### config.mk
export PLATFORM = asap7
export DESIGN_NAME = dual_grant_issue
export DESIGN_NICKNAME = d
export VERILOG_FILES = /design/src/rtl/dual_grant_issue.sv
export SDC_FILE = /design/constraint.sdc
export NUM_CORES = 1
export LEC_CHECK = 0
export ABC_AREA = 1
export BUFFER_PORTS_ARGS = -buffer_cell BUFx2_ASAP7_75t_R
export CORE_MARGIN = 0.5
export CORE_UTILIZATION = 55
export CORNER = WC
export DETAILED_ROUTE_END_ITERATION = 7
export HOLD_SLACK_MARGIN = 12.0
export PLACE_DENSITY = 0.82
export SETUP_SLACK_MARGIN = 40.0
export SLEW_MARGIN = 25
export SYNTH_ARGS = -nofsm -noshare
export SYNTH_HDL_FRONTEND = slang
export SYNTH_SLANG_ARGS = --single-unit
### constraint.sdc
# times in ps, capacitances in fF
create_clock -name clk -period 1160 [get_ports clk]
set_clock_uncertainty 5 [all_clocks]
set_input_delay 58 -clock clk [delete_from_list [all_inputs] [get_ports clk]]
set_output_delay 58 -clock clk [all_outputs]
set_load 5 [all_outputs]
### src/rtl/dual_grant_issue.sv
// Two-channel grant issuer fed by an external dual priority encoder over the pending vector.
// Optional completed-handshake counter enabled by defining GRANT_CNT_EN.
module dual_grant_issue #(
    parameter int N = 12,
    parameter int M = 4
) (
    input  logic         clk,
    input  logic         rst_n,
    input  logic [N-1:0] req_in,
    input  logic         flush,
    output logic [N-1:0] pend,
    input  logic [M-1:0] first,
    input  logic [M-1:0] second,
    output logic         g0_valid,
    output logic [M-1:0] g0_code,
    input  logic         g0_ready,
    output logic         g1_valid,
    output logic [M-1:0] g1_code,
    input  logic         g1_ready,
    output logic [15:0]  gnt_cnt
);

    typedef enum logic {EMPTY = 1'b0, FULL = 1'b1} ch_state_e;

    ch_state_e    st0_q, st0_d, st1_q, st1_d;
    logic [M-1:0] code0_q, code0_d, code1_q, code1_d;
    logic [N-1:0] pend_q, pend_d, clr;
    logic [M-1:0] ch1_src;
    logic         free0, free1, ok_first, ok_second, load0, load1;

    // A code is loadable only if it is in range and its pending bit is actually set.
    function automatic logic code_ok(input logic [M-1:0] c, input logic [N-1:0] p);
        logic ok;
        ok = 1'b0;
        for (int i = 0; i < N; i++)
            if (c == M'(i + 1) && p[i]) ok = 1'b1;
        return ok;
    endfunction

    function automatic logic [N-1:0] onehot(input logic [M-1:0] c);
        logic [N-1:0] oh;
        oh = '0;
        for (int i = 0; i < N; i++)
            if (c == M'(i + 1)) oh[i] = 1'b1;
        return oh;
    endfunction

    always_comb begin
        st0_d     = st0_q;
        st1_d     = st1_q;
        code0_d   = code0_q;
        code1_d   = code1_q;
        load0     = 1'b0;
        load1     = 1'b0;
        ch1_src   = first;
        free0     = (st0_q == EMPTY) || g0_ready;
        free1     = (st1_q == EMPTY) || g1_ready;
        ok_first  = code_ok(first, pend_q);
        ok_second = code_ok(second, pend_q) && (second != first);

        // A channel that stays full keeps its code; never load that same code into the other one.
        if (!flush) begin
            if (free0 && free1) begin
                load0   = ok_first;
                load1   = ok_second;
                ch1_src = second;
            end else if (free0) begin
                load0 = ok_first && (first != code1_q);
            end else if (free1) begin
                load1 = ok_first && (first != code0_q);
            end
        end

        if (free0) begin
            st0_d   = load0 ? FULL : EMPTY;
            code0_d = load0 ? first : '0;
        end
        if (free1) begin
            st1_d   = load1 ? FULL : EMPTY;
            code1_d = load1 ? ch1_src : '0;
        end

        clr = (load0 ? onehot(first) : '0) | (load1 ? onehot(ch1_src) : '0);
        // Set wins over clear: a request arriving as its code issues is kept for a later issue.
        pend_d = flush ? req_in : ((pend_q & ~clr) | req_in);
    end

    always_ff @(posedge clk) begin
        if (!rst_n) begin
            st0_q   <= EMPTY;
            st1_q   <= EMPTY;
            code0_q <= '0;
            code1_q <= '0;
            pend_q  <= '0;
        end else begin
            st0_q   <= st0_d;
            st1_q   <= st1_d;
            code0_q <= code0_d;
            code1_q <= code1_d;
            pend_q  <= pend_d;
        end
    end

    assign pend     = pend_q;
    assign g0_valid = (st0_q == FULL);
    assign g1_valid = (st1_q == FULL);
    assign g0_code  = code0_q;
    assign g1_code  = code1_q;

`ifdef GRANT_CNT_EN
    logic [15:0] cnt_q, cnt_d;
    logic [16:0] cnt_sum;

    always_comb begin
        cnt_sum = {1'b0, cnt_q}
                + 17'((st0_q == FULL) && g0_ready)
                + 17'((st1_q == FULL) && g1_ready);
        cnt_d   = cnt_sum[16] ? 16'hFFFF : cnt_sum[15:0];
    end

    always_ff @(posedge clk) begin
        if (!rst_n) cnt_q <= '0;
        else        cnt_q <= cnt_d;
    end

    assign gnt_cnt = cnt_q;
`else
    assign gnt_cnt = '0;
`endif

endmodule

==> qor_table.md, run 1 <==
| Result | Value |
|---|---|
| Outcome | finished clean |
| Skew-Pair Late Insertion Delay | 72 ps |
| Area of the core | 58.4 um2 |
| Dpl hpwl | 497 um |
| Critical path arrival | 541 ps |
| Crit-path cells | NOR2x1, NOR2x1, NAND2x2, NAND2x1, OAI21x1, INVx1, AND2x2, NAND2x1, OAI21x1, AOI21x1 |
| H-tree levels | 1 |
| Share of Yosys cell area claimed by the top area cell type | 0.193 |
| Number of vias per cell | 5.74 |
| Final Hold Slack | 24.9 ps |
| Final Hold Vio Count | 0 |
| Path class of the lowest-slack min-delay path | in -> reg |
| Number of design-rule violations left by the first detailed-router iteration | 51 |
| Number of global-route vias before repair | 2316 |
| Routed vias | 2348 |
| Max-cap viol count | 0 |
| Die area | 76.8 um2 |
| Count of cell instances traversed by the critical path | 10 |
| Crit Path Max Fanout | 8 |
| Initial core utilization | 0.568 |
| Cell count after synthesis | 297 |
| Fin nets | 379 |
| Final period util | 0.430 |
| Worst path buffer plus inverter count | 1 |
| Remaining number of nets flagged by the antenna check after routing | 0 |
| FILL cells | 325 |
| Endpoint required time on the critical path | 1202 ps |
| Critical path's top delay family | simple AND/OR/NAND/NOR gates |
| Final setup violation count | 0 |
| Crit path capture type | register |
| Fraction of the yosys area taken by sequential cells | 0.193 |
| Worst R2R Path Depth | 10 |
| Critical path start-end classification | reg -> reg |
| Setup repair after global routing missed its margin | false |
| Die span in y | 8.77 um |
| Wire length on M4 | 52 um |
| Count of cells along the worst hold path | 4 |
| DRT Wirelength | 586 um |
| Average cell area after synthesis | 0.112 um2 |
| Number of search-and-repair iterations in the first detailed-routing pass | 2 |
| Min cycle time layout | 498 ps |
| Top Ports | 63 |
| Drt drc | 0 |
| Fraction of final layout cells with drive strength greater than 1 | 0.326 |
| Yosys synthesis warning count | 1 |
| Clock slew at the register clock pins of the worst setup and hold paths | 60 ps |
| Flops & latches, synth | 22 |
| Area post-placement | 36.2 um2 |
| Sequential cell area | 6.42 um2 |
| Final weighted congestion of routability-driven global placement | 0.536 |
| Routed WL per cell | 1.43 um |
| M3 Wirelength | 273 um |
| Site row count | 28 |
| Cell taking the most area after synthesis | DFFHQNx1_ASAP7_75t_R |
| Wire length on M2 | 230 um |
| Area of all placed cells without fillers | 37.7 um2 |
| Max-slew headroom at the worst pin | 0.375 |
| Netlist Area Pre-Place | 33.2 um2 |
| Slowest library cell on the worst path | DFFHQNx1_ASAP7_75t_R |
| TritonCTS clock tree | built |
| Synth-to-Final Area Change | 13.6% |
| Wire length of the first global-routing pass | 996 um |
| Max Clock Freq | 2.01 GHz |
| Count of different cell masters after synthesis | 27 |
| Clock tree root buffer cell | BUFx2_ASAP7_75t_R |
| Fin. max-slew vios | 0 |
| Antenna fix cells | 0 |
| Type of origin of the critical path | register |
| Worst slew pin tran | 200 ps |
| Global router's overall resource usage | 0.101 |
| Buffer levels on the longest clock path | 2 |
| Leakage | 399 nW |
| Quantity of gates resized following cts | 0 |
| Number of buffers inserted during clock tree synthesis | 3 |
| Die X | 8.77 um |
| Sinks on Clock Net | 22 |
| Cell types occupying the most area after synthesis | DFFHQNx1_ASAP7_75t_R (19%), NAND2x1_ASAP7_75t_R (14%), AOI21x1_ASAP7_75t_R (13%) |
| Worst-case vdd ir drop | 0.419 mV |
| Area used by multi-input combinational logic | 21.4 um2 |
| Setup TNS | 0 ps |
| Overflow after GRT | 0 |
| IO Port Bufs | 46 |
| Delay contributed by the slowest stage of the critical path | 102 ps |
| Maximum number of pins on one net before global-route repair | 18 |
| Total power density per cell area | 1290 nW/um2 |
synthesized netlist by cell type (all sizes together):
| cell type | number |
|---|---|
| XOR2 | 4 |
| AO21 | 6 |
| AO22 | 1 |
| OAI21 | 16 |
| OA21 | 4 |
| AOI21 | 37 |
| AND2 | 11 |
| AND3 | 2 |
| AND4 | 1 |
| NAND2 | 58 |
| NAND3 | 7 |
| BUF | 26 |
| XNOR2 | 8 |
| NOR3 | 6 |
| NOR2 | 31 |
| OR3 | 4 |
| TIELO | 1 |
| INV | 52 |
| DFFHQN | 22 |
flip-flops by register name, indices dropped and copies added, names as in the netlist:
| name | cells |
|---|---|
| g1_valid | 1 |
| g1_code | 4 |
| pend | 12 |
| g0_code | 4 |
| g0_valid | 1 |
tightest hold or removal path, stage by stage:
cell	delay [ps]
BUFx2_ASAP7_75t_R	23
BUFx2_ASAP7_75t_R	26
INVx1_ASAP7_75t_R	12
AOI21x1_ASAP7_75t_R	13
cells by family (layout without fill, tap and decap cells):
logic type                after synthesis  after routing  share of synthesized area
AOI/OAI and AO/OA                      64             64                      0.218
and+or+nand+nor                       120            120                      0.369
DFF                                    22             22                      0.193
buffers and inverters                  78            119                      0.160
other                                   1             16                    0.00132
xor gates and xnor gates               12             12                     0.0580
placed cells by master (no fill, tap or decap):
master	n
INVx1_ASAP7_75t_R	43
BUFx2_ASAP7_75t_R	64
INVx4_ASAP7_75t_R	2
DFFHQNx1_ASAP7_75t_R	22
BUFx3_ASAP7_75t_R	1
AO22x1_ASAP7_75t_R	1
INVx5_ASAP7_75t_R	1
XOR2x2_ASAP7_75t_R	4
OR3x1_ASAP7_75t_R	4
OAI21x1_ASAP7_75t_R	16
NAND3x1_ASAP7_75t_R	7
NOR3x2_ASAP7_75t_R	1
NOR2x1_ASAP7_75t_R	26
TIELOx1_ASAP7_75t_R	16
AOI21x1_ASAP7_75t_R	37
AND3x1_ASAP7_75t_R	2
NAND2x1_ASAP7_75t_R	52
OA21x2_ASAP7_75t_R	4
AND4x1_ASAP7_75t_R	1
NOR2x2_ASAP7_75t_R	5
AND2x2_ASAP7_75t_R	11
AO21x1_ASAP7_75t_R	6
INVx2_ASAP7_75t_R	6
NAND2x2_ASAP7_75t_R	6
BUFx4f_ASAP7_75t_R	1
NOR3x1_ASAP7_75t_R	5
BUFx6f_ASAP7_75t_R	1
XNOR2x2_ASAP7_75t_R	8
power breakdown:
part | total (W) | switching (W) | internal [W]
sequential | 0.0000191 | 0.000000634 | 0.0000184
clock | 0.00000861 | 0.00000530 | 0.00000331
combinational | 0.0000208 | 0.0000135 | 0.00000693
metal layers:
metal	vias up	global-route usage	share of wire
M5	0	0.0376	0.051
M4	46	0.0193	0.089
M3	145	0.196	0.47
M1	992	-	-
M2	1165	0.240	0.39
M7	-	0	0
M6	0	0	0
repair_timing:
| item | 4_1_cts | 5_1_grt |
|---|---|---|
| endpoints found under the hold margin | 14 | 0 |
| hold buffers | 13 | 0 |
| setup buffers | 0 | 0 |
through the flow:
stage               total power [W]  cells  utilization  worst slack, ps
global placement          0.0000397    390        0.619              637
finish                    0.0000485    409        0.645              662
global route              0.0000502    409        0.645              645
CTS                       0.0000485    407        0.641              664
detailed placement        0.0000398    390        0.619              629
floorplan                 0.0000379    312            -              725
final cells by class:
| cell class | count | area share |
|---|---|---|
| tie cells | 16 | 0.0186 |
| flip-flops and latches | 22 | 0.170 |
| clock buffers | 4 | 0.00890 |
| inverters | 52 | 0.0666 |
| well taps | 56 | 0.0433 |
| multi-input cells | 196 | 0.568 |
| repair buffers | 63 | 0.124 |
final timing paths:
path                            startpoint         end  slack, ps
worst max-delay path              g0_valid    pend[10]        662
worst min-delay path            req_in[11]    pend[11]         25
worst min register to register  g1_code[0]  g1_code[0]        113
worst max register to register    g0_valid    pend[10]        662
Note: power is estimated with default switching activity, not from simulation.
==> run 2, diff against run 1 <==
clock period = 480 ps   (was 1160 ps; I/O delays follow)
==> run 2 against run 1 <==
- sequential share of layout area down 0.71 points
- first-iteration DRC count down 51%
- largest power group unchanged
- critical endpoint is now pend[0]
- non-clock buffer count up 21
==> qor_table.md, run 2 (synthesized netlist as in run 1, its figures left out) <==
| Result | Value | vs previous |
|---|---|---|
| Area post-placement | 36.6 um2 | +1.3% |
| Outcome | finished clean |  |
| Max-cap viol count | 0 | unchanged |
| Most common library cell in the layout ignoring fill and taps | BUFx2_ASAP7_75t_R |  |
| Routed vias | 2553 | +8.7% |
| TritonCTS clock tree | built |  |
| Crit path capture type | register |  |
| Type of origin of the critical path | register |  |
| Critical path's top delay family | simple AND/OR/NAND/NOR gates |  |
| Critical path arrival | 476 ps | -65 ps |
| Die span in y | 8.77 um | unchanged |
| Area of all placed cells without fillers | 39.3 um2 | +4.4% |
| Site row count | 28 | unchanged |
| Routed WL per cell | 1.48 um | +3.4% |
| IO Port Bufs | 46 | unchanged |
| Fin nets | 400 | +5.5% |
| Area of the core | 58.4 um2 | unchanged |
| Number of search-and-repair iterations in the first detailed-routing pass | 4 | +2 |
| Number of global-route vias before repair | 2486 | +7.3% |
| Leakage | 423 nW | +6.2% |
| Final worst slack | 47.2 ps | -614 ps |
| Crit-path cells | NOR2x2, NOR2x1, NAND2x2, NAND2x1, OA21x2, NOR2x1, NAND2x1, OAI21x1, AOI21x1 |  |
| Antenna fix cells | 0 | unchanged |
| Drt drc | 0 | unchanged |
| Synth-to-Final Area Change | 18.6% |  |
| Most used cells in the layout excluding fill and tap cells | BUFx2_ASAP7_75t_R (85), NAND2x1_ASAP7_75t_R (52), INVx1_ASAP7_75t_R (42) |  |
| Global router's overall resource usage | 0.107 | +0.00598 |
| Endpoint required time on the critical path | 523 ps | -679 ps |
| Wire length of the first global-routing pass | 1050 um | +5.3% |
| Dpl hpwl | 496 um | -0.10% |
| Slowest library cell on the worst path | DFFHQNx1_ASAP7_75t_R |  |
| DRT Wirelength | 637 um | +8.7% |
| Maximum number of pins on one net before global-route repair | 17 | -1 |
| Min cycle time layout | 433 ps | -65.6 ps |
| H-tree levels | 1 | unchanged |
| FILL cells | 339 | +4.3% |
| Critical path start-end classification | reg -> reg |  |
| Max FFs per register | 12 | unchanged |
| Final Hold Vio Count | 0 | unchanged |
| Clock slew at the register clock pins of the worst setup and hold paths | 63 ps | +3 ps |
| Buffer levels on the longest clock path | 2 | unchanged |
| Final weighted congestion of routability-driven global placement | 0.573 | +7.0% |
| Max Clock Freq | 2.31 GHz | +15% |
| Final core utilization | 0.674 | +0.0282 |
| Sinks on Clock Net | 22 | unchanged |
| Final setup violation count | 0 | unchanged |
| Worst slew pin tran | 151 ps | -49.2 ps |
| Total power density per cell area | 3070 nW/um2 | +140% |
| Skew-Pair Late Insertion Delay | 73 ps | about the same |
| Setup TNS | 0 ps | unchanged |
| Area used by multi-input combinational logic | 21.5 um2 | +0.34% |
| Path class of the lowest-slack min-delay path | in -> reg |  |
| Die area | 76.8 um2 | unchanged |
| Worst path buffer plus inverter count | 0 | -1 |
| Number of design-rule violations left by the first detailed-router iteration | 25 | -51% |
| Crit Path Max Fanout | 8 | unchanged |
| Worst-case vdd ir drop | 0.953 mV | +130% |
| Worst setup slack before clock tree synthesis | 25.9 ps | -603 ps |
| Max-slew headroom at the worst pin | 0.529 | +0.154 |
| Clock tree root buffer cell | BUFx2_ASAP7_75t_R |  |
| Fin. max-slew vios | 0 | unchanged |
| Number of buffers inserted during clock tree synthesis | 3 | unchanged |
| Sequential cell area | 6.42 um2 | unchanged |
| Delay contributed by the slowest stage of the critical path | 103 ps | +2 ps |
| Number of vias per cell | 5.94 | +3.4% |
| Remaining number of nets flagged by the antenna check after routing | 0 | unchanged |
| Setup repair after global routing missed its margin | true |  |
| Die X | 8.77 um | unchanged |
| Top Ports | 63 | unchanged |
| Overflow after GRT | 0 | unchanged |
| Fraction of final layout cells with drive strength greater than 1 | 0.372 | +0.0459 |
| Initial core utilization | 0.568 | unchanged |
| Final period util | 0.902 | +0.472 |
run 2: cell types whose count changed in the layout (fill, tap and decap cells not counted):
cell,previous run,this run
BUFx2_ASAP7_75t_R,64,85
AO21x1_ASAP7_75t_R,6,5
AO21x2_ASAP7_75t_R,0,1
BUFx3_ASAP7_75t_R,1,0
BUFx4f_ASAP7_75t_R,1,2
INVx1_ASAP7_75t_R,43,42
INVx2_ASAP7_75t_R,6,7
NOR2x1_ASAP7_75t_R,26,25
NOR2x2_ASAP7_75t_R,5,6
run 2: repair_timing:
| action | in CTS | in global routing |
|---|---|---|
| setup buffers | 3 | 2 |
| endpoints found under the setup margin | 9 | 11 |
| resized for setup | 0 | 4 |
| pin swaps | 1 | 1 |
| hold buffers | 26 | 0 |
| endpoints found under the hold margin | 18 | 0 |
run 2: power breakdown:
group	switching [W]	internal, W
combinational	0.0000336	0.0000187
clock	0.0000137	0.00000801
sequential	0.00000149	0.0000446
run 2: layer usage:
metal	up-vias	track usage	share of wire	wire, um
M7	-	0	0	0
M2	1303	0.237	0.35	220
M4	42	0.0226	0.10	66
M5	0	0.0348	0.042	27
M1	1034	-	-	-
M3	174	0.224	0.51	322
M6	0	0	0	0
run 2: worst paths after layout:
check                                 from    endpoint  slack, ps  cells past startpoint
worst max register to register    g1_valid     pend[0]         47                      9
worst max-delay path              g1_valid     pend[0]         47                      9
worst min-delay path            req_in[11]    pend[11]         16                      5
worst min register to register  g1_code[2]  g1_code[2]        110                      3
run 2: worst register-to-register path, stage by stage, from the launching register on:
cell	delay [ps]
DFFHQNx1_ASAP7_75t_R	103
NOR2x2_ASAP7_75t_R	28
NOR2x1_ASAP7_75t_R	36
NAND2x2_ASAP7_75t_R	38
NAND2x1_ASAP7_75t_R	24
OA21x2_ASAP7_75t_R	55
NOR2x1_ASAP7_75t_R	42
NAND2x1_ASAP7_75t_R	35
OAI21x1_ASAP7_75t_R	19
AOI21x1_ASAP7_75t_R	23
run 2: final cells by class:
cell class	instances	area share
clock buffer	4	0.00853
sequential	22	0.163
inverter	52	0.0641
tap	56	0.0415
timing repair buffer	84	0.159
multi-input combinational	196	0.546
tie	16	0.0178
run 2: stage by stage:
stage | hold slack (ps) | instances | total power, W
after global routing | 13.9 | 430 | 0.000124
after detailed placement | 54.1 | 395 | 0.0000964
final | 15.7 | 430 | 0.000121
after floorplan | 24.0 | 312 | 0.0000911
after CTS | 14.4 | 428 | 0.000120
after global placement | 53.7 | 395 | 0.0000962
==> run 3, diff against run 2 <==
CORE_MARGIN = not set   (was 0.5)
GPL_TIMING_DRIVEN = 0   (was not set)
==> run 3 against run 2 <==
- die area up 24%
- largest power group unchanged
- clock-buffer cell count down 1
- sequential share of layout area down 1.1 points
- register-to-register slack better by 5 ps
- critical path depth up 1
- first-iteration DRC count down 56%
- sequential power about the same
- critical path type unchanged
- global-route usage down 1.7 points
- worst hold slack worse by 3.6 ps
- power up 2.7%
- design area up 6.9%
- largest cell class unchanged
- critical endpoint is now pend[8]
- sequential cell count unchanged
==> qor_table.md, run 3 (synthesized netlist as in run 1, its figures left out) <==
| Result | Value | vs previous |
|---|---|---|
| Outcome | finished clean |  |
| Number of buffers inserted during clock tree synthesis | 3 | unchanged |
| Die X | 9.77 um | +11% |
| Wire length on M4 | 54 um | -18% |
| Capturing instance or port of the critical path | pend[8] |  |
| Minimum setup slack among reg-to-reg paths | 53 ps | +5 ps |
| Crit-path cells | NOR2x2, NOR2x2, NAND2x2, NAND2x1, OAI21x1, INVx2, AND2x2, NAND2x1, OAI21x1, AOI21x1 |  |
| Crit path capture type | register |  |
| Fraction of final layout cells with drive strength greater than 1 | 0.415 | +0.0429 |
| H-tree levels | 1 | unchanged |
| Worst slew pin tran | 121 ps | -29.5 ps |
| Most common library cell in the layout ignoring fill and taps | BUFx2_ASAP7_75t_R |  |
| Max-slew headroom at the worst pin | 0.621 | +0.0923 |
| Wire length of the first global-routing pass | 1120 um | +6.7% |
| IO Port Bufs | 40 | -13% |
| TritonCTS clock tree | built |  |
| Global router's overall resource usage | 0.0904 | -0.0169 |
| Routed WL per cell | 1.50 um | +1.6% |
| M3 Wirelength | 338 um | +5.0% |
| Delay contributed by the slowest stage of the critical path | 106 ps | +3 ps |
| Path class of the lowest-slack min-delay path | in -> reg |  |
| Setup TNS | 0 ps | unchanged |
| Count of cell instances traversed by the critical path | 10 | +1 |
| Remaining number of nets flagged by the antenna check after routing | 0 | unchanged |
| Fin nets | 424 | +6.0% |
| Die area | 95.4 um2 | +24% |
| Critical R2R Capture | pend[8] |  |
| Buffer levels on the longest clock path | 2 | unchanged |
| FILL cells | 345 | +1.8% |
| Clock slew at the register clock pins of the worst setup and hold paths | 67 ps | +4 ps |
| Final core utilization | 0.720 | +0.0465 |
| Worst-case vdd ir drop | 0.940 mV | -1.3% |
| Die span in y | 9.77 um | +11% |
| Skew-Pair Late Insertion Delay | 75 ps | +2 ps |
| Worst path buffer plus inverter count | 1 | +1 |
| Dpl hpwl | 545 um | +9.8% |
| Fin. max-slew vios | 0 | unchanged |
| Maximum number of pins on one net before global-route repair | 14 | -3 |
| Setup repair after global routing missed its margin | false |  |
| Slowest library cell on the worst path | DFFHQNx1_ASAP7_75t_R |  |
| Top Ports | 63 | unchanged |
| Drt drc | 0 | unchanged |
| Synth-to-Final Area Change | 26.7% |  |
| Most used cells in the layout excluding fill and tap cells | BUFx2_ASAP7_75t_R (102), NAND2x1_ASAP7_75t_R (52), INVx1_ASAP7_75t_R (42) |  |
| DRT Wirelength | 683 um | +7.2% |
| Area of the core | 58.4 um2 | unchanged |
| Number of design-rule violations left by the first detailed-router iteration | 11 | -56% |
| Wire length on M2 | 257 um | +17% |
| Max-cap viol count | 0 | unchanged |
| Critical path start-end classification | reg -> reg |  |
| Final weighted congestion of routability-driven global placement | 0.544 | -5.2% |
| Critical path's top delay family | simple AND/OR/NAND/NOR gates |  |
| Endpoint required time on the critical path | 525 ps | +2 ps |
| Number of search-and-repair iterations in the first detailed-routing pass | 3 | -1 |
| Max FFs per register | 12 | unchanged |
| Max Clock Freq | 2.34 GHz | +1.3% |
| Total power density per cell area | 2950 nW/um2 | -3.9% |
| Final Hold Vio Count | 0 | unchanged |
| Worst setup slack before clock tree synthesis | 1.11 ps | -24.8 ps |
| Min cycle time layout | 427 ps | -5.43 ps |
| Final setup violation count | 0 | unchanged |
| Routed vias | 2583 | +1.2% |
| Final worst slack | 52.6 ps | +5.43 ps |
| Overall Power | 0.000124 W | +2.7% |
| Antenna fix cells | 0 | unchanged |
| Final period util | 0.890 | -0.0113 |
| Clock tree root buffer cell | BUFx2_ASAP7_75t_R |  |
| Number of vias per cell | 5.69 | -4.2% |
| Number of global-route vias before repair | 2504 | +0.72% |
| Sinks on Clock Net | 22 | unchanged |
| Crit Path Max Fanout | 8 | unchanged |
| Worst R2R Path Depth | 10 | +1 |
| Site row count | 28 | unchanged |
| Critical path arrival | 472 ps | -4 ps |
| Crit path launch | g1_valid |  |
| Overflow after GRT | 0 | unchanged |
| Worst R2R Start | g1_valid |  |
| Leakage | 497 nW | +17% |
| Initial core utilization | 0.568 | unchanged |
| Type of origin of the critical path | register |  |
## run 3: changes by cell type in the layout (fill, tap and decap cells not counted)
cell	previous run	this run
BUFx6f_ASAP7_75t_R	1	3
BUFx12f_ASAP7_75t_R	0	4
BUFx4f_ASAP7_75t_R	2	0
NOR2x1_ASAP7_75t_R	25	23
BUFx2_ASAP7_75t_R	85	102
BUFx3_ASAP7_75t_R	0	2
NOR2x2_ASAP7_75t_R	6	8
INVx3_ASAP7_75t_R	0	1
## run 3: power by group
group          total [W]  leakage (nW)  internal (W)  switching [W]
Clock          0.0000199          3.89    0.00000582      0.0000141
Combinational  0.0000577           433     0.0000225      0.0000347
Sequential     0.0000462          60.7     0.0000446     0.00000157
## run 3: metrics by stage
step / hold slack [ps] / instance area, um2 / cells
3_3_place_gp: 53.6 / 38.4 / 408
6_report: 12.1 / 42.0 / 454
4_1_cts: 12.7 / 41.6 / 449
2_1_floorplan: 24.0 / 33.8 / 312
5_1_grt: 12.4 / 42.0 / 454
3_5_place_dp: 54.1 / 38.4 / 408
## run 3: how the worst min path moves through the flow
| stage | from | endpoint | depth (start not counted) |
|---|---|---|---|
| 2_1_floorplan | rst_n | g0_valid | 1 |
| 3_3_place_gp | req_in[3] | pend[3] | 3 |
| 3_5_place_dp | req_in[1] | pend[1] | 3 |
| 4_1_cts | req_in[3] | pend[3] | 5 |
| 5_1_grt | req_in[11] | pend[11] | 5 |
| 6_report | req_in[2] | pend[2] | 5 |
## run 3: worst reg2reg max path: stages, from the launching register on
cell	delay (ps)
DFFHQNx1_ASAP7_75t_R	106
NOR2x2_ASAP7_75t_R	31
NOR2x2_ASAP7_75t_R	28
NAND2x2_ASAP7_75t_R	39
NAND2x1_ASAP7_75t_R	27
OAI21x1_ASAP7_75t_R	27
INVx2_ASAP7_75t_R	27
AND2x2_ASAP7_75t_R	46
NAND2x1_ASAP7_75t_R	28
OAI21x1_ASAP7_75t_R	18
AOI21x1_ASAP7_75t_R	20
## run 3: repair_timing
item / CTS / global route
endpoints found under the setup margin: 12 / 9
gates resized for setup: 5 / 1
pin swaps: 3 / 1
setup buffers: 7 / 5
gates cloned: 0 / 0
endpoints found under the hold margin: 18 / 0
hold buffers: 30 / 0
## run 3: cell type report
cell class / count / area, um2 / area share
Buffer: 26 / 2.80 / 0.0666
Tie cell: 16 / 0.700 / 0.0166
Multi-Input combinational cell: 196 / 21.6 / 0.514
Timing Repair Buffer: 82 / 6.08 / 0.145
Sequential cell: 22 / 6.42 / 0.153
Inverter: 52 / 2.52 / 0.0600
Clock buffer: 3 / 0.219 / 0.00520
Clock inverter: 1 / 0.0729 / 0.00173
Tap cell: 56 / 1.63 / 0.0388
## run 3: per-layer routing
layer  vias to the layer above  track usage  share of wire
M7                           -            0              0
M6                           0            0              0
M5                           0       0.0334          0.047
M4                          39       0.0169          0.079
M3                         142        0.184           0.49
M2                        1320        0.203           0.38
M1                        1082            -              -
